### src/rtl/moving_average_pkg.sv
// Shared types and helpers for the moving-average sequencing controller.
package moving_average_pkg;

    typedef enum logic [1:0] {CLEAR, WARMUP, RUN, HOLD} state_t;

    localparam logic [1:0] SEL_W2      = 2'b00;
    localparam logic [1:0] SEL_W4      = 2'b01;
    localparam logic [1:0] SEL_W8      = 2'b10;
    localparam logic [1:0] SEL_INVALID = 2'b11;

    // Window length in samples for a select code: 2^(sel+1).
    function automatic int unsigned win_len(input logic [1:0] sel);
        return 32'd1 << (int'(sel) + 1);
    endfunction

endpackage

### src/rtl/sat_counter.sv
// Width-parameterised up counter that sticks at all-ones instead of wrapping.
module sat_counter #(
    parameter int W = 8
) (
    input  logic         clk,
    input  logic         rst_n,
    input  logic         inc,
    output logic [W-1:0] cnt
);

    always_ff @(posedge clk) begin
        if (!rst_n)
            cnt <= '0;
        else if (inc && !(&cnt))
            cnt <= cnt + 1'b1;
    end

endmodule

### src/rtl/moving_average_ctrl.sv
// Sequences window changes for the moving-average filter bank: flushes on every
// change, hides warm-up outputs and counts samples dropped during reconfiguration.
module moving_average_ctrl
    import moving_average_pkg::*;
#(
    parameter int DATA_W       = 10,
    parameter int MAX_POWER    = 3,
    parameter int CLEAR_CYCLES = 2,
    parameter int DROP_W       = 8
) (
    input  logic              clk,
    input  logic              rst_n,
    input  logic              strobe_i,
    input  logic [1:0]        sel_i,
    input  logic [DATA_W-1:0] filt_data_i,
    input  logic              filt_strobe_i,
    output logic              filt_strobe_o,
    output logic              filt_clear_o,
    output logic [1:0]        sel_o,
    output logic [DATA_W-1:0] data_o,
    output logic              strobe_o,
    output logic              ready_o,
    output logic              err_o,
    output logic [DROP_W-1:0] drop_cnt_o
);

    localparam logic [3:0] CLR_LAST = 4'(CLEAR_CYCLES - 1);

    state_t               state, state_nx;
    logic [3:0]           clear_cnt, clear_cnt_nx;
    logic [MAX_POWER-1:0] warm_cnt, warm_cnt_nx, win_last;
    logic [1:0]           sel_nx;
    logic [DATA_W-1:0]    data_nx;
    logic                 strobe_nx, pass, sel_ok;

    assign sel_ok   = (sel_i != SEL_INVALID) && (int'(sel_i) < MAX_POWER);
    assign win_last = MAX_POWER'(win_len(sel_o) - 1);

    always_comb begin
        state_nx     = state;
        clear_cnt_nx = clear_cnt;
        warm_cnt_nx  = warm_cnt;
        sel_nx       = sel_o;
        data_nx      = data_o;
        strobe_nx    = 1'b0;
        pass         = 1'b0;
        case (state)
            CLEAR: begin
                if (!sel_ok) begin
                    state_nx = HOLD;
                    data_nx  = '0;
                end else if (sel_i != sel_o) begin
                    sel_nx       = sel_i;
                    clear_cnt_nx = '0;
                end else if (clear_cnt == CLR_LAST) begin
                    state_nx     = WARMUP;
                    clear_cnt_nx = '0;
                    warm_cnt_nx  = '0;
                end else begin
                    clear_cnt_nx = clear_cnt + 4'd1;
                end
            end
            WARMUP, RUN: begin
                // Any select request differing from the active one pre-empts this
                // cycle's sample and filter output.
                if (!sel_ok) begin
                    state_nx = HOLD;
                    data_nx  = '0;
                end else if (sel_i != sel_o) begin
                    state_nx     = CLEAR;
                    sel_nx       = sel_i;
                    clear_cnt_nx = '0;
                end else begin
                    pass = 1'b1;
                    if (filt_strobe_i) begin
                        if (state == RUN || warm_cnt == win_last) begin
                            state_nx  = RUN;
                            data_nx   = filt_data_i;
                            strobe_nx = 1'b1;
                        end else begin
                            warm_cnt_nx = warm_cnt + 1'b1;
                        end
                    end
                end
            end
            HOLD: begin
                data_nx = '0;
                if (sel_ok) begin
                    state_nx     = CLEAR;
                    sel_nx       = sel_i;
                    clear_cnt_nx = '0;
                end
            end
            default: state_nx = CLEAR;
        endcase
    end

    always_ff @(posedge clk) begin
        if (!rst_n) begin
            state     <= CLEAR;
            clear_cnt <= '0;
            warm_cnt  <= '0;
            sel_o     <= SEL_W2;
            data_o    <= '0;
            strobe_o  <= 1'b0;
        end else begin
            state     <= state_nx;
            clear_cnt <= clear_cnt_nx;
            warm_cnt  <= warm_cnt_nx;
            sel_o     <= sel_nx;
            data_o    <= data_nx;
            strobe_o  <= strobe_nx;
        end
    end

    assign filt_strobe_o = pass & strobe_i;
    assign filt_clear_o  = (state == CLEAR) || (state == HOLD);
    assign ready_o       = (state == RUN);
    assign err_o         = (state == HOLD);

    sat_counter #(.W(DROP_W)) u_drop (
        .clk   (clk),
        .rst_n (rst_n),
        .inc   (strobe_i & ~pass),
        .cnt   (drop_cnt_o)
    );

endmodule

### config.mk
export PLATFORM = ihp-sg13g2
export DESIGN_NAME = moving_average_ctrl
export DESIGN_NICKNAME = d
export VERILOG_FILES = /design/src/rtl/moving_average_pkg.sv /design/src/rtl/sat_counter.sv /design/src/rtl/moving_average_ctrl.sv
export SDC_FILE = /design/constraint.sdc
export NUM_CORES = 1
export LEC_CHECK = 0
export BUFFER_PORTS_ARGS = -buffer_cell sg13g2_buf_2
export CAP_MARGIN = 20
export CELL_PAD_IN_SITES_DETAIL_PLACEMENT = 1
export CELL_PAD_IN_SITES_GLOBAL_PLACEMENT = 2
export CORE_MARGIN = 22
export CORE_UTILIZATION = 36
export CTS_CLUSTER_DIAMETER = 120
export CTS_CLUSTER_SIZE = 7
export DETAILED_ROUTE_END_ITERATION = 10
export PLACE_DENSITY_LB_ADDON = 0.1
export SKIP_LAST_GASP = 1
export SLEW_MARGIN = 20
export SYNTH_ARGS = -nofsm -noshare
export SYNTH_HDL_FRONTEND = slang
export SYNTH_HIERARCHICAL = 1
export SYNTH_SLANG_ARGS = --single-unit
### constraint.sdc
create_clock -name clk -period 1.83 [get_ports clk]
set_clock_uncertainty 0.05 [all_clocks]
set_input_delay 0.183 -clock clk [delete_from_list [all_inputs] [get_ports clk]]
set_output_delay 0.183 -clock clk [all_outputs]
set_load 0.03 [all_outputs]
### ihp-sg13g2_excerpts/config.mk
# Excerpt of ihp-sg13g2/config.mk
# The design's config.mk overrides what is set with ?=.
export DONT_USE_CELLS += \
sg13g2_lgcp_1 \
sg13g2_sighold \
sg13g2_slgcp_1 \
sg13g2_dfrbp_2
export IO_PLACER_V ?= Metal2
export IO_PLACER_H ?= Metal3
export CORE_MARGIN ?= 17.5
export PLACE_DENSITY ?= 0.65
export MIN_ROUTING_LAYER    ?= Metal2
export MAX_ROUTING_LAYER    ?= Metal5
### ihp-sg13g2_excerpts/tech.lef
# Excerpt of ihp-sg13g2/lef/sg13g2_tech.lef
LAYER Metal1
  TYPE ROUTING ;
  DIRECTION HORIZONTAL ;
  PITCH 0.42 ;
  WIDTH 0.16 ;
END Metal1
LAYER Metal2
  TYPE ROUTING ;
  DIRECTION VERTICAL ;
  PITCH 0.48 ;
  WIDTH 0.20 ;
END Metal2
LAYER Metal3
  TYPE ROUTING ;
  DIRECTION HORIZONTAL ;
  PITCH 0.42 ;
  WIDTH 0.20 ;
END Metal3
LAYER Metal4
  TYPE ROUTING ;
  DIRECTION VERTICAL ;
  PITCH 0.48 ;
  WIDTH 0.20 ;
END Metal4
LAYER Metal5
  TYPE ROUTING ;
  DIRECTION HORIZONTAL ;
  PITCH 0.42 ;
  WIDTH 0.20 ;
END Metal5
# Excerpt of ihp-sg13g2/lef/sg13g2_stdcell.lef
SITE CoreSite
  CLASS CORE ;
  SIZE 0.48 BY 3.78 ;
END CoreSite
### ihp-sg13g2_excerpts/setRC.tcl
# Excerpt of ihp-sg13g2/setRC.tcl
# Resistance in kohm and capacitance in pF, per um of wire. Final timing uses extracted values instead.
set_layer_rc -layer Metal2 -resistance 2.53519E-03 -capacitance 1.69121E-04
set_layer_rc -layer Metal3 -resistance 1.54329E-03 -capacitance 1.82832E-04
set_layer_rc -layer Metal4 -resistance 6.31424E-04 -capacitance 1.66454E-04
set_layer_rc -layer Metal5 -resistance 6.84051E-04 -capacitance 8.57431E-05
set_wire_rc -signal -resistance 2.07259E-03 -capacitance 1.73072E-04
set_wire_rc -clock -resistance 2.48603E-03 -capacitance 1.44812E-04
### ihp-sg13g2_excerpts/cells.lib
/* Parts of the Liberty data used for synthesis and timing (excerpt, values as in the source).
   Cells: for some kinds of gate, the type with the most instances after synthesis (run 1). Some
   cells of the worst setup path after synthesis (run 1) are included. Some of that path's arcs have
   their delay table, with only the index points near the path's slews and loads. Where several
   tables fit an arc's edges, the slowest sets its delay; tables that set no delay on this path are
   left out. Other cells, attributes and tables are omitted. */
/* ihp-sg13g2/lib/sg13g2_stdcell_typ_1p20V_25C.lib */
library (sg13g2_stdcell_typ_1p20V_25C) {
  delay_model : table_lookup;
  capacitive_load_unit (1,pf);
  leakage_power_unit : "1pW";
  time_unit : "1ns";
  voltage_unit : "1V";
  nom_temperature : 25;
  nom_voltage : 1.2;
  operating_conditions (sg13g2_stdcell_typ_1p20V_25C) {
    process : 1;
    temperature : 25;
    voltage : 1.2;
  }
  lu_table_template (TIMING_DELAY_7x7ds1) {
    variable_1 : input_net_transition;
    variable_2 : total_output_net_capacitance;
  }
  cell (sg13g2_a21oi_1) {
    area : 9.072;
    cell_leakage_power : 114.477;
    pin (Y) {
      direction : "output";
      function : "!((A1*A2)+B1)";
    }
    pin (A1) {
      direction : "input";
      capacitance : 0.00301392;
    }
    pin (A2) {
      direction : "input";
      capacitance : 0.00304949;
    }
    pin (B1) {
      direction : "input";
      capacitance : 0.00287829;
    }
  }
  cell (sg13g2_a22oi_1) {
    area : 10.8486;
    pin (Y) {
      direction : "output";
      function : "!((A1*A2)+(B1*B2))";
      timing () {
        related_pin : "B1";
        timing_sense : negative_unate;
        timing_type : combinational;
        when : "(A1 * !A2)";
        cell_rise (TIMING_DELAY_7x7ds1) {
          index_1 ("0.0186, 0.0966, 0.174, 0.3294");
          index_2 ("0.001, 0.0234, 0.039");
          values ( \
            "0.0570122, 0.189285, 0.279486", \
            "0.0875936, 0.225227, 0.315707", \
            "0.108453, 0.259634, 0.350844", \
            "0.1374, 0.321113, 0.41991" \
          );
        }
      }
    }
    pin (A1) {
      direction : "input";
      capacitance : 0.00310361;
    }
    pin (A2) {
      direction : "input";
      capacitance : 0.00309569;
    }
    pin (B1) {
      direction : "input";
      capacitance : 0.00303787;
    }
    pin (B2) {
      direction : "input";
      capacitance : 0.00301539;
    }
  }
  cell (sg13g2_and2_1) {
    area : 9.072;
    cell_leakage_power : 137.61;
    pin (X) {
      direction : "output";
      function : "(A*B)";
    }
    pin (A) {
      direction : "input";
      capacitance : 0.00254256;
    }
    pin (B) {
      direction : "input";
      capacitance : 0.00253612;
    }
  }
  cell (sg13g2_and4_1) {
    area : 14.5152;
    pin (X) {
      direction : "output";
      function : "(A*B*C*D)";
      timing () {
        related_pin : "D";
        timing_sense : positive_unate;
        timing_type : combinational;
        cell_rise (TIMING_DELAY_7x7ds1) {
          index_1 ("0.0186, 0.0966");
          index_2 ("0.001, 0.0234, 0.039");
          values ( \
            "0.139669, 0.222515, 0.268042", \
            "0.167619, 0.250848, 0.296248" \
          );
        }
      }
    }
    pin (A) {
      direction : "input";
      capacitance : 0.00236977;
    }
    pin (B) {
      direction : "input";
      capacitance : 0.00249579;
    }
    pin (C) {
      direction : "input";
      capacitance : 0.00249119;
    }
    pin (D) {
      direction : "input";
      capacitance : 0.00249915;
    }
  }
  cell (sg13g2_buf_8) {
    area : 23.5872;
    pin (X) {
      direction : "output";
      function : "A";
      timing () {
        related_pin : "A";
        timing_sense : positive_unate;
        timing_type : combinational;
        cell_rise (TIMING_DELAY_7x7ds1) {
          index_1 ("0.0186, 0.0966, 0.174");
          index_2 ("0.001, 0.1872");
          values ( \
            "0.0558704, 0.128711", \
            "0.0936785, 0.167695", \
            "0.118276, 0.194256" \
          );
        }
      }
    }
    pin (A) {
      direction : "input";
      capacitance : 0.00856578;
    }
  }
  cell (sg13g2_dfrbpq_1) {
    area : 48.9888;
    cell_leakage_power : 510.516;
    pin (Q) {
      direction : "output";
      function : "IQ";
      timing () {
        related_pin : "CLK";
        timing_sense : non_unate;
        timing_type : rising_edge;
        cell_rise (TIMING_DELAY_7x7ds1) {
          index_1 ("0.0186, 0.0966");
          index_2 ("0.039, 0.0648");
          values ( \
            "0.264872, 0.336742", \
            "0.303134, 0.374646" \
          );
        }
      }
    }
    pin (CLK) {
      direction : "input";
      capacitance : 0.00276968;
    }
    pin (D) {
      direction : "input";
      capacitance : 0.00141962;
    }
    pin (RESET_B) {
      direction : "input";
      capacitance : 0.00508666;
    }
    ff (IQ,IQN) {
      clear : "RESET_B'";
      clocked_on : "CLK";
      next_state : "D";
    }
  }
  cell (sg13g2_inv_1) {
    area : 5.4432;
    cell_leakage_power : 63.0032;
    pin (Y) {
      direction : "output";
      function : "!(A)";
    }
    pin (A) {
      direction : "input";
      capacitance : 0.00286745;
    }
  }
  cell (sg13g2_mux2_1) {
    area : 18.144;
    pin (X) {
      direction : "output";
      function : "(!S*A0)+(S*A1)";
      timing () {
        related_pin : "S";
        timing_sense : negative_unate;
        timing_type : combinational;
        when : "(A0 * !A1)";
        cell_fall (TIMING_DELAY_7x7ds1) {
          index_1 ("0.0186, 0.0966, 0.174");
          index_2 ("0.001, 0.0234");
          values ( \
            "0.138607, 0.204684", \
            "0.171992, 0.237997", \
            "0.193266, 0.259153" \
          );
        }
      }
    }
    pin (A0) {
      direction : "input";
      capacitance : 0.00278055;
    }
    pin (A1) {
      direction : "input";
      capacitance : 0.00288461;
    }
    pin (S) {
      direction : "input";
      capacitance : 0.00505031;
    }
  }
  cell (sg13g2_or2_1) {
    area : 9.072;
    pin (X) {
      direction : "output";
      function : "(A+B)";
      timing () {
        related_pin : "B";
        timing_sense : positive_unate;
        timing_type : combinational;
        cell_rise (TIMING_DELAY_7x7ds1) {
          index_1 ("0.0966, 0.174");
          index_2 ("0.001, 0.0234, 0.039");
          values ( \
            "0.0863646, 0.152687, 0.196159", \
            "0.107793, 0.174958, 0.218268" \
          );
        }
      }
    }
    pin (A) {
      direction : "input";
      capacitance : 0.00246875;
    }
    pin (B) {
      direction : "input";
      capacitance : 0.00229712;
    }
  }
}
* Cells and area after synthesis (run 1), for the excerpt's cell types *
instances and area
  cell              count  total area (sq um)
  dfrbpq_1          30     1469.7
  inv_1             19     103.4
  a21oi_1           15     136.1
  and2_1            13     117.9
  and4_1            4      58.1
  a22oi_1           4      43.4
  mux2_1            3      54.4
  or2_1             3      27.2
  buf_8             1      23.6
  other types (22)  113    1221.1
  all cells         205    3254.9

* Cell delays on the worst setup path before layout (run 1) *
No wires, ideal clock.

launch
  path kind = register to register
  launch clock arrival = 0.0000 ns

arc by arc
  cell      arc     edge in and out  input slew (ns)  fanout  load (pF)  arc delay (ns)
  dfrbpq_1  CLK->Q  rise->rise       0.0000           9       0.0546     0.2991
  xnor2_1   A->Y    rise->fall       0.2280           7       0.0197     0.2101
  a22oi_1   B1->Y   fall->rise       0.1520           4       0.0099     0.1614
  or2_1     B->X    rise->rise       0.1382           2       0.0060     0.1129
  and2_1    B->X    rise->rise       0.0472           4       0.0118     0.1155
  and3_1    C->X    rise->rise       0.0608           1       0.0087     0.1447
  buf_8     A->X    rise->rise       0.0574           8       0.0235     0.0835
  and4_1    D->X    rise->rise       0.0270           2       0.0082     0.1692
  mux2_1    S->X    rise->fall       0.0615           1       0.0014     0.1582

end of the path
  arrival time = 1.4548 ns
  data required time = 1.6580 ns
  slack = 0.2032 ns

==> results of run 1 <==
## kinds of logic (layout without fill, tap and decap cells)
group           after synthesis  in the layout  share of synthesized area
mux                           3              3                     0.0167
xor+xnor                      5              5                     0.0223
compound gates               48             48                      0.159
flops                        30             30                      0.452
other cells                   2             30                    0.00446
simple gates                 93             93                      0.290
buf+inv                      24             80                     0.0552
## worst paths after layout
kind | start | end | slack, ns
worst max-delay path | sel_o[0] | u_drop/cnt[5] | 0.22
worst max register to register | sel_o[0] | u_drop/cnt[5] | 0.22
worst min register to register | data_o[6] | data_o[6] | 0.26
worst min-delay path | sel_i[0] | sel_o[0] | 0.12
## critical path, cell delays in order (launching register included)
cell and delay (ns):
dfrbpq_1 0.27, nor2b_1 0.13, a22oi_1 0.19, or2_1 0.14, and2_1 0.13, and3_1 0.22
and4_1 0.21, mux2_1 0.16
## state kept, by name, indices dropped and copies added (netlist names)
name        flops
strobe_o        1
sel_o           2
clear_cnt       4
state           2
data_o         10
u_drop/cnt      8
warm_cnt        3
## layout by cell type, fill, tap and decap left out, drive strengths merged, types with 4 or more instances in the layout
cell,instances
nand3,9
xnor2,4
and2,13
buf,59
and4,4
a21o,12
inv,21
a221oi,5
nor2b,4
dfrbpq,30
nor3,18
a22oi,4
o21ai,11
nand2,12
tiehi,30
nor2,11
nand4,6
and3,6
a21oi,16
## routing by layer
metal   GRT usage  up-vias
Metal1          -      882
Metal3     0.0858       21
Metal5          0        -
Metal2      0.127      696
Metal4          0        0
## layout make-up
class / instances / share of cell area
flip-flops and latches: 30 / 0.371
clock buffers: 9 / 0.0330
tie cells: 30 / 0.0550
repair buffers: 50 / 0.110
clock inverters: 2 / 0.00275
multi-input cells: 149 / 0.402
inverters: 19 / 0.0261
## report_power, final
part / switching, mW / internal [mW]
sequential: 0.0217 / 0.912
clock: 0.167 / 0.183
combinational: 0.143 / 0.0765
total: 0.332 / 1.17
## through the flow
stage          instances   util  setup WS (ns)  power, mW
6_report             289  0.462          0.218       1.50
4_1_cts              289  0.462          0.214       1.52
3_3_place_gp         278  0.445          0.290       1.16
2_1_floorplan        233      -          0.203       1.09
5_1_grt              289  0.462         0.0838       1.57
3_5_place_dp         278  0.445          0.204       1.16
==> results.tsv, run 1 <==
stage	metric	value	unit
timing	Final Max Slew Viols	0	
placement	DP HPWL	5580	µm
timing	final hold vios	0	
finish	n_diodes	0	
finish	fin nets	305	
routing	final WL	7000	µm
routing	initial drt markers	108	
finish	proportion of layout cells with a drive suffix above 1	0.208	
routing	routed length per placed instance	24.2	µm
finish	Final Instance Area	3960	µm²
clock_tree	Clk pin slew, worst setup/hold paths	0.04	ns
hold_path	worst hold path class	input pin to register	
timing	Slew @ Worst Pin	0.279	ns
critical_path	Crit Path Class	register to register	
synth	Yosys reg bits	30	
timing	Max-slew headroom	0.889	
critical_path	Worst Setup End Kind	register	
timing	Fin Hold WS	0.125	ns
synth	Synth top cells by count	30 x dfrbpq_1, 19 x inv_1, 15 x a21oi_1, 13 x and2_1	
timing	fmax	620	MHz
clock_tree	Clock Sinks	30	
routing	# DRC	0	
clock_tree	postcts setup bufs	0	
floorplanning	Die H	139	µm
finish	synthesis-to-layout area growth	21.6	%
finish	multi-input logic area	1590	µm²
floorplanning	row cnt	24	
placement	routability congestion estimate	0.518	
pwr	leak pwr	276	nW
synth	most common cell in the synthesized netlist	dfrbpq_1	
synth	cell taking the most area after synthesis	dfrbpq_1	
clock_tree	Root Driver	buf_4	
routing	vias	1599	
global_routing	largest net degree at the start of global routing	9	
pwr	pwr dens	380	nW/µm²
global_routing	initial antenna violation count	0	
synth	Post-Synthesis Cells	205	
clock_tree	H-tree levels	3	
synth	Synth Warn #	4	
critical_path	Crit Path Max Fanout	8	
status	status	completed	
clock_tree	total CTS buffers	9	
synth	Synth top area share	0.452	
clock_tree	CTS max path bufs	2	
synth	share of the yosys chip area belonging to registers	0.452	
critical_path	Setup crit start kind	register	
global_routing	total track usage	0.0520	
global_routing	global route total overflow	0	
floorplanning	die width	139	µm
critical_path	Worst Path Required	1.88	ns
floorplanning	Top Ports	41	
synth	Area contributors post-synth	dfrbpq_1 45%, a21o_1 4.7%, nor3_2 4.5%	
critical_path	Worst Reg-to-Reg Cells	7	
routing	routed vias/inst	5.53	
routing	wire length on Metal3	3240	µm
synth	synth unique cells	31	
synth	Syn Area/Cell	15.9	µm²
timing	period utilization	0.881	
floorplanning	core area	8580	µm²
routing	Post-DRT Antenna Nets	0	
timing	final setup fails	0	
routing	Pre-antenna DRT Iters	4	
clock_tree	CTS tree	done	
clock_tree	CTS resizes	0	
job	number of max-cap violations	0	
finish	storage element area	1470	µm²
global_routing	vias in the first global route	1772	
timing	max-fanout violation count	0	
routing	routed wl Metal4	79	µm
placement	# port buffers	40	
floorplanning	tap cell count	0	
routing	uppermost routed layer	Metal4	
synth	top_reg_cell synth	dfrbpq_1	
clock_tree	hold-fix buffers at CTS	0	
synth	synthesized area	3260	µm²
timing	Tmin final	1.61	ns
hold_path	worst hold stages	3	
placement	DP Area	3820	µm²
pwr	Max VDD drop	2880	µV
timing	setup TNS	0	ns
floorplanning	Die ar.	19300	µm²
finish	# fillers	635	
floorplanning	starting density of the core	0.379	
routing	wl on Metal2	3680	µm
critical_path	arrival time worst endpoint	1.66	ns
clock_tree	Clock Latency Late Sink	0.22	ns
timing	RSZ-0062 raised after global routing	no	
global_routing	first-pass GRT wire length	11100	µm
No activity file was read; power rests on OpenSTA's default activity.
==> run 2, diff against run 1 <==
--- a/config.mk
+++ b/config.mk
@@ -9,11 +9,12 @@
 export CAP_MARGIN = 20
 export CELL_PAD_IN_SITES_DETAIL_PLACEMENT = 1
 export CELL_PAD_IN_SITES_GLOBAL_PLACEMENT = 2
-export CORE_MARGIN = 22
+export CORE_MARGIN = 18
 export CORE_UTILIZATION = 36
 export CTS_CLUSTER_DIAMETER = 120
 export CTS_CLUSTER_SIZE = 7
 export DETAILED_ROUTE_END_ITERATION = 10
+export GPL_ROUTABILITY_DRIVEN = 1
 export PLACE_DENSITY_LB_ADDON = 0.1
 export SKIP_LAST_GASP = 1
 export SLEW_MARGIN = 20
==> run 2 against run 1 <==
  * Non-clock buffer count down 1
  * Register-to-register slack better by 0.07 ns
  * Total power down 0.11%
  * Combinational power about the same
  * Global-route usage up 0.55 points
  * Die area down 11%
  * Setup slack better by 0.074 ns
  * Clock power about the same
  * Routed wire length down 4.7%
  * Hold slack worse by 0.016 ns
  * Critical path depth unchanged
  * Via count up 0.56%
==> results.tsv, run 2 (same netlist as run 1, synthesis figures left out) <==
stage	metric	value	unit	change
status	status	completed		unchanged
clock_tree	Clock Latency Late Sink	0.22	ns	about the same
clock_tree	CTS resizes	0		unchanged
pwr	Max VDD drop	2740	µV	was 2880 µV
critical_path	Worst Setup End Kind	register		unchanged
timing	RSZ-0062 raised after global routing	no		unchanged
timing	setup TNS	0	ns	unchanged
timing	Fin Hold WS	0.109	ns	was 0.125 ns
placement	DP HPWL	5220	µm	was 5580 µm
timing	Tmin final	1.54	ns	was 1.61 ns
clock_tree	Clk pin slew, worst setup/hold paths	0.04	ns	about the same
clock_tree	total CTS buffers	9		unchanged
routing	# DRC	0		unchanged
timing	Final Max Slew Viols	0		unchanged
timing	max-fanout violation count	0		unchanged
routing	wl on Metal2	3370	µm	was 3680 µm
clock_tree	postcts setup bufs	0		unchanged
global_routing	initial antenna violation count	0		unchanged
timing	Max-slew headroom	0.865		was 0.889
critical_path	Crit Path Class	register to register		unchanged
critical_path	Crit Path Max Fanout	8		unchanged
critical_path	Setup crit start kind	register		unchanged
finish	most common cell after layout, fill and taps aside	buf_2		unchanged
critical_path	crit-path cells	nor2b_1 -> a22oi_1 -> or2_1 -> and2_1 -> and3_1 -> and4_1 -> mux2_1		unchanged
floorplanning	Top Ports	41		unchanged
routing	routed length per placed instance	23.2	µm	was 24.2 µm
finish	max FFs per register	10		unchanged
routing	Post-DRT Antenna Nets	0		unchanged
floorplanning	die width	131	µm	was 139 µm
critical_path	slowest CP cell	dfrbpq_1		unchanged
timing	final setup fails	0		unchanged
critical_path	max incr delay on CP	0.25	ns	was 0.27 ns
critical_path	RR Endpoint	u_drop/cnt[5]		unchanged
routing	initial drt markers	116		was 108
floorplanning	starting density of the core	0.379		unchanged
pwr	leak pwr	275	nW	was 276 nW
finish	storage element area	1470	µm²	unchanged
critical_path	end point of the critical path	u_drop/cnt[5]		unchanged
finish	biggest registers after layout	data_o x10, u_drop/cnt x8, clear_cnt x4		unchanged
clock_tree	H-tree levels	3		unchanged
global_routing	global route total overflow	0		unchanged
critical_path	worst r2r src	sel_o[0]		unchanged
critical_path	Critical Path Start	sel_o[0]		unchanged
timing	period utilization	0.841		was 0.881
critical_path	Worst Reg-to-Reg Cells	7		unchanged
timing	fmax	650	MHz	was 620 MHz
hold_path	worst hold path class	input pin to register		unchanged
finish	# fillers	628		was 635
finish	most frequent cells in the layout	41 x buf_2, 30 x dfrbpq_1, 30 x tiehi, 21 x inv_1, 15 x a21oi_1		was 40 x buf_2, 30 x dfrbpq_1, 30 x tiehi, 21 x inv_1, 15 x a21oi_1
routing	Pre-antenna DRT Iters	4		unchanged
finish	proportion of layout cells with a drive suffix above 1	0.212		was 0.208
clock_tree	CTS max path bufs	2		unchanged
routing	wire length on Metal3	3210	µm	was 3240 µm
critical_path	Worst R2R Setup Slack	0.29	ns	was 0.22 ns
global_routing	first-pass GRT wire length	10800	µm	was 11100 µm
floorplanning	row cnt	24		unchanged
placement	# port buffers	40		unchanged
finish	n_diodes	0		unchanged
job	number of max-cap violations	0		unchanged
finish	Largest Register	data_o		unchanged
placement	Cells after DPL	277		was 278
floorplanning	tap cell count	0		unchanged
critical_path	arrival time worst endpoint	1.59	ns	was 1.66 ns
floorplanning	core area	8580	µm²	unchanged
clock_tree	CTS tree	done		unchanged
floorplanning	Die H	131	µm	was 139 µm
routing	routed wl Metal4	97	µm	was 79 µm
clock_tree	Root Driver	buf_4		unchanged
finish	synthesis-to-layout area growth	21.5	%	was 21.6%
floorplanning	Die ar.	17200	µm²	was 19300 µm²
clock_tree	Clock Sinks	30		unchanged
critical_path	Worst Path Required	1.89	ns	was 1.88 ns
global_routing	largest net degree at the start of global routing	9		unchanged
routing	routed vias/inst	5.58		was 5.53
timing	Slew @ Worst Pin	0.338	ns	was 0.279 ns
clock_tree	hold-fix buffers at CTS	0		unchanged
pwr	pwr dens	380	nW/µm²	about the same
placement	routability congestion estimate	0.495		was 0.518
global_routing	total track usage	0.0575		was 0.0520
finish	multi-input logic area	1590	µm²	unchanged
timing	final hold vios	0		unchanged
finish	Non-Filler Instances	288		was 289
finish	fin nets	304		was 305
routing	final WL	6670	µm	was 7000 µm
routing	vias	1608		was 1599
global_routing	vias in the first global route	1798		was 1772
[run 2: cell types whose count changed in the layout (fill, tap and decap cells not counted)]
cell   previous run  this run
buf_1            10         8
buf_2            40        41
[run 2: stage by stage]
step | worst slack (ns) | power, mW | util | area (µm²)
5_1_grt | 0.166 | 1.58 | 0.461 | 3950
4_1_cts | 0.283 | 1.52 | 0.461 | 3950
3_3_place_gp | 0.290 | 1.16 | 0.444 | 3810
2_1_floorplan | 0.203 | 1.09 | - | 3460
3_5_place_dp | 0.257 | 1.16 | 0.444 | 3810
6_report | 0.292 | 1.50 | 0.461 | 3950
[run 2: final cells by class]
type,instances,area share
Multi-Input combinational cell,149,0.402
Sequential cell,30,0.372
Timing Repair Buffer,49,0.109
Tie cell,30,0.0551
Clock buffer,9,0.0330
Inverter,19,0.0262
Clock inverter,2,0.00275
[run 2: how the worst min path moves through the flow]
stage	from	endpoint	slack [ns]	cells past startpoint
2_1_floorplan	sel_i[1]	sel_o[0]	0.21	1
3_3_place_gp	data_o[7]	data_o[7]	0.25	1
3_5_place_dp	data_o[7]	data_o[7]	0.25	1
4_1_cts	sel_i[1]	sel_o[0]	0.09	2
5_1_grt	sel_i[0]	sel_o[0]	0.09	3
6_report	sel_i[0]	sel_o[0]	0.11	3
[run 2: worst max-delay path: cells and delay by family (launching register included)]
kind             cells  cell delay [ns]
AO/OA/AOI/OAI        1             0.16
flip-flops           1             0.25
multiplexers         1             0.16
AND/OR/NAND/NOR      5             0.79
[run 2: power by group]
group	switching, mW	internal (mW)	total, mW
combinational	0.144	0.0764	0.220
clock	0.166	0.183	0.349
sequential	0.0204	0.912	0.932
total	0.330	1.17	1.50
[run 2: routing by layer]
metal,share of wire,track usage,up-vias
Metal4,0.015,0,0
Metal3,0.48,0.0942,12
Metal5,0,0,-
Metal2,0.50,0.142,712
Metal1,-,-,884
==> run 3, diff against run 2 <==
--- a/config.mk
+++ b/config.mk
@@ -10,7 +10,7 @@
 export CELL_PAD_IN_SITES_DETAIL_PLACEMENT = 1
 export CELL_PAD_IN_SITES_GLOBAL_PLACEMENT = 2
 export CORE_MARGIN = 18
-export CORE_UTILIZATION = 36
+export CORE_UTILIZATION = 32
 export CTS_CLUSTER_DIAMETER = 120
 export CTS_CLUSTER_SIZE = 7
 export DETAILED_ROUTE_END_ITERATION = 10
==> constraint.sdc (replaced) <==
create_clock -name clk -period 1.3 [get_ports clk]
set_clock_uncertainty 0.05 [all_clocks]
set_input_delay 0.13 -clock clk [delete_from_list [all_inputs] [get_ports clk]]
set_output_delay 0.13 -clock clk [all_outputs]
set_load 0.03 [all_outputs]
==> run 3 against run 2 <==
  * Cell count is 11% higher
  * Hold slack got worse by 0.027 ns
  * Total power grew 49%
  * Routed wire length up 9.9%
  * Global-route usage decreased by 0.22 points
  * Clock power rose by 59%
  * Final area is 8.3% higher
  * First-iteration DRC count is 17% higher
  * Sequential power is 39% higher
  * Die area rose by 9.0%
  * Combinational power is 73% higher
  * Critical path depth down 1
==> results.tsv, run 3 (same netlist as run 1, synthesis figures left out) <==
stage	metric	value	unit	change
status	status	completed		unchanged
clock_tree	total CTS buffers	9		unchanged
floorplanning	core area	9860	µm²	was 8580 µm²
critical_path	Buf/Inv on CP	0		unchanged
floorplanning	Die H	137	µm	was 131 µm
critical_path	Crit Path Class	register to register		unchanged
timing	RSZ-0062 raised after global routing	yes		was no
finish	Largest Register	data_o		unchanged
finish	fin nets	331		was 304
hold_path	worst hold path class	input pin to register		unchanged
timing	Fin Hold WS	0.0825	ns	was 0.109 ns
timing	max-fanout violation count	0		unchanged
global_routing	global route total overflow	0		unchanged
clock_tree	H-tree levels	3		unchanged
critical_path	RR Endpoint	u_drop/cnt[5]		unchanged
floorplanning	row cnt	26		was 24
placement	Cells after DPL	297		was 277
critical_path	Crit Path Max Fanout	6		was 8
routing	wl on Metal2	3970	µm	was 3370 µm
clock_tree	Root Driver	buf_4		unchanged
global_routing	total track usage	0.0553		was 0.0575
critical_path	slowest CP cell	dfrbpq_2		was dfrbpq_1
pwr	pwr dens	523	nW/µm²	was 380 nW/µm²
placement	DP Area	3970	µm²	was 3810 µm²
global_routing	largest net degree at the start of global routing	9		unchanged
routing	routed length per placed instance	22.9	µm	was 23.2 µm
timing	Tmin final	1.28	ns	was 1.54 ns
placement	routability congestion estimate	0.498		was 0.495
placement	pre-CTS setup slack	-0.00867	ns	was 0.257 ns
hold_path	hold wc startpoint	filt_data_i[2]		was sel_i[0]
critical_path	worst r2r src	state[1]		was sel_o[0]
timing	period utilization	0.986		was 0.841
placement	# port buffers	40		unchanged
routing	# DRC	0		unchanged
floorplanning	Die ar.	18700	µm²	was 17200 µm²
finish	Non-Filler Instances	320		was 288
floorplanning	Top Ports	41		unchanged
routing	final WL	7330	µm	was 6670 µm
floorplanning	tap cell count	0		unchanged
timing	Max-slew headroom	0.903		was 0.865
global_routing	vias in the first global route	1907		was 1798
timing	Final Max Slew Viols	0		unchanged
hold_path	WHS Endpoint	data_o[2]		was sel_o[0]
job	number of max-cap violations	0		unchanged
finish	# fillers	743		was 628
critical_path	max incr delay on CP	0.22	ns	was 0.25 ns
routing	routed vias/inst	5.38		was 5.58
routing	vias	1723		was 1608
timing	setup ws final	0.0186	ns	was 0.292 ns
critical_path	Worst R2R Setup Slack	0.02	ns	was 0.29 ns
critical_path	Setup crit start kind	register		unchanged
clock_tree	Clock Sinks	30		unchanged
routing	routed wl Metal4	149	µm	was 97 µm
pwr	leak pwr	334	nW	was 275 nW
timing	final setup fails	0		unchanged
clock_tree	Clk pin slew, worst setup/hold paths	0.04	ns	about the same
routing	wire length on Metal3	3220	µm	was 3210 µm
timing	Slew @ Worst Pin	0.242	ns	was 0.338 ns
finish	most common cell after layout, fill and taps aside	buf_2		unchanged
floorplanning	die width	137	µm	was 131 µm
finish	biggest registers after layout	data_o x10, u_drop/cnt x8, clear_cnt x4		unchanged
timing	final hold vios	0		unchanged
critical_path	delay-heaviest family, CP	simple AND/OR/NAND/NOR gates		unchanged
clock_tree	CTS max path bufs	2		unchanged
critical_path	Worst Path Required	1.36	ns	was 1.89 ns
clock_tree	CTS tree	done		unchanged
timing	fmax	780	MHz	was 650 MHz
finish	Final Instance Area	4280	µm²	was 3950 µm²
finish	proportion of layout cells with a drive suffix above 1	0.247		was 0.212
critical_path	Worst Reg-to-Reg Cells	6		was 7
finish	most frequent cells in the layout	44 x buf_2, 33 x buf_1, 30 x tiehi, 26 x dfrbpq_1, 21 x inv_1		was 41 x buf_2, 30 x dfrbpq_1, 30 x tiehi, 21 x inv_1, 15 x a21oi_1
pwr	Max VDD drop	4140	µV	was 2740 µV
placement	DP HPWL	5710	µm	was 5220 µm
routing	Pre-antenna DRT Iters	4		unchanged
global_routing	first-pass GRT wire length	11700	µm	was 10800 µm
finish	n_diodes	0		unchanged
global_routing	initial antenna violation count	0		unchanged
finish	synthesis-to-layout area growth	31.5	%	was 21.5%
routing	initial drt markers	136		was 116
clock_tree	Clock Latency Late Sink	0.23	ns	was 0.22 ns
floorplanning	starting density of the core	0.330		was 0.379
critical_path	arrival time worst endpoint	1.34	ns	was 1.59 ns
critical_path	Worst Setup End Kind	register		unchanged
routing	Post-DRT Antenna Nets	0		unchanged
finish	max FFs per register	10		unchanged
clock_tree	hold-fix buffers at CTS	0		unchanged
hold_path	worst hold stages	4		was 3
critical_path	crit-path cells	xnor2_1 -> or2_1 -> and2_1 -> and3_1 -> and4_1 -> mux2_1		was nor2b_1 -> a22oi_1 -> or2_1 -> and2_1 -> and3_1 -> and4_1 -> mux2_1
==> run 3: cell types whose count changed in the layout (fill, tap and decap cells not counted), sizes merged <==
cell | before | now
buf | 58 | 90
==> run 3: worst max-delay path by stage <==
stage / cells after the start / end / startpoint / slack, ns
5_1_grt: 6 / state[0] / sel_o[0] / -0.07
3_3_place_gp: 8 / u_drop/cnt[5] / sel_i[1] / 0.008
2_1_floorplan: 7 / u_drop/cnt[5] / state[0] / -0.25
4_1_cts: 6 / filt_strobe_o / sel_o[0] / 0.002
6_report: 6 / u_drop/cnt[5] / state[1] / 0.02
3_5_place_dp: 8 / u_drop/cnt[5] / sel_i[1] / -0.009
==> run 3: what timing repair did <==
item                                    4_1_cts  5_1_grt
pin swaps                                     0        8
resized for setup                             1       16
setup buffers                                 0        7
endpoints found under the setup margin        1       22
==> run 3: routing by layer <==
layer   global-route usage  up-vias  share of wire
Metal1                   -      944              -
Metal2               0.135      753           0.54
Metal3              0.0910       26           0.44
Metal4            0.000987        0          0.020
Metal5                   0        -              0
==> run 3: power by group <==
group          total [mW]  internal [mW]  switching (mW)
clock               0.554          0.301           0.253
sequential           1.30           1.29          0.0174
combinational       0.380          0.147           0.233
==> run 3: worst register-to-register path: cells and delay by family, from the launching register on <==
kind,cells,stage delay (ns)
xor+xnor,1,0.18
flops,1,0.22
mux,1,0.17
simple gates,4,0.55
==> run 3: cell type report <==
cell class / count / area (µm²) / share of cell area
Multi-Input combinational cell: 149 / 1630 / 0.380
Sequential cell: 30 / 1480 / 0.345
Timing Repair Buffer: 76 / 679 / 0.159
Tie cell: 30 / 218 / 0.0509
Clock buffer: 14 / 167 / 0.0390
Inverter: 19 / 103 / 0.0242
Clock inverter: 2 / 10.9 / 0.00254
==> run 3: per-stage QoR <==
step           utilization  TNS (ns)  total power [mW]
3_3_place_gp         0.402         0              1.67
4_1_cts              0.421         0              2.23
3_5_place_dp         0.402  -0.00867              1.67
2_1_floorplan            -    -0.672              1.53
6_report             0.434         0              2.24
5_1_grt              0.434    -0.383              2.35
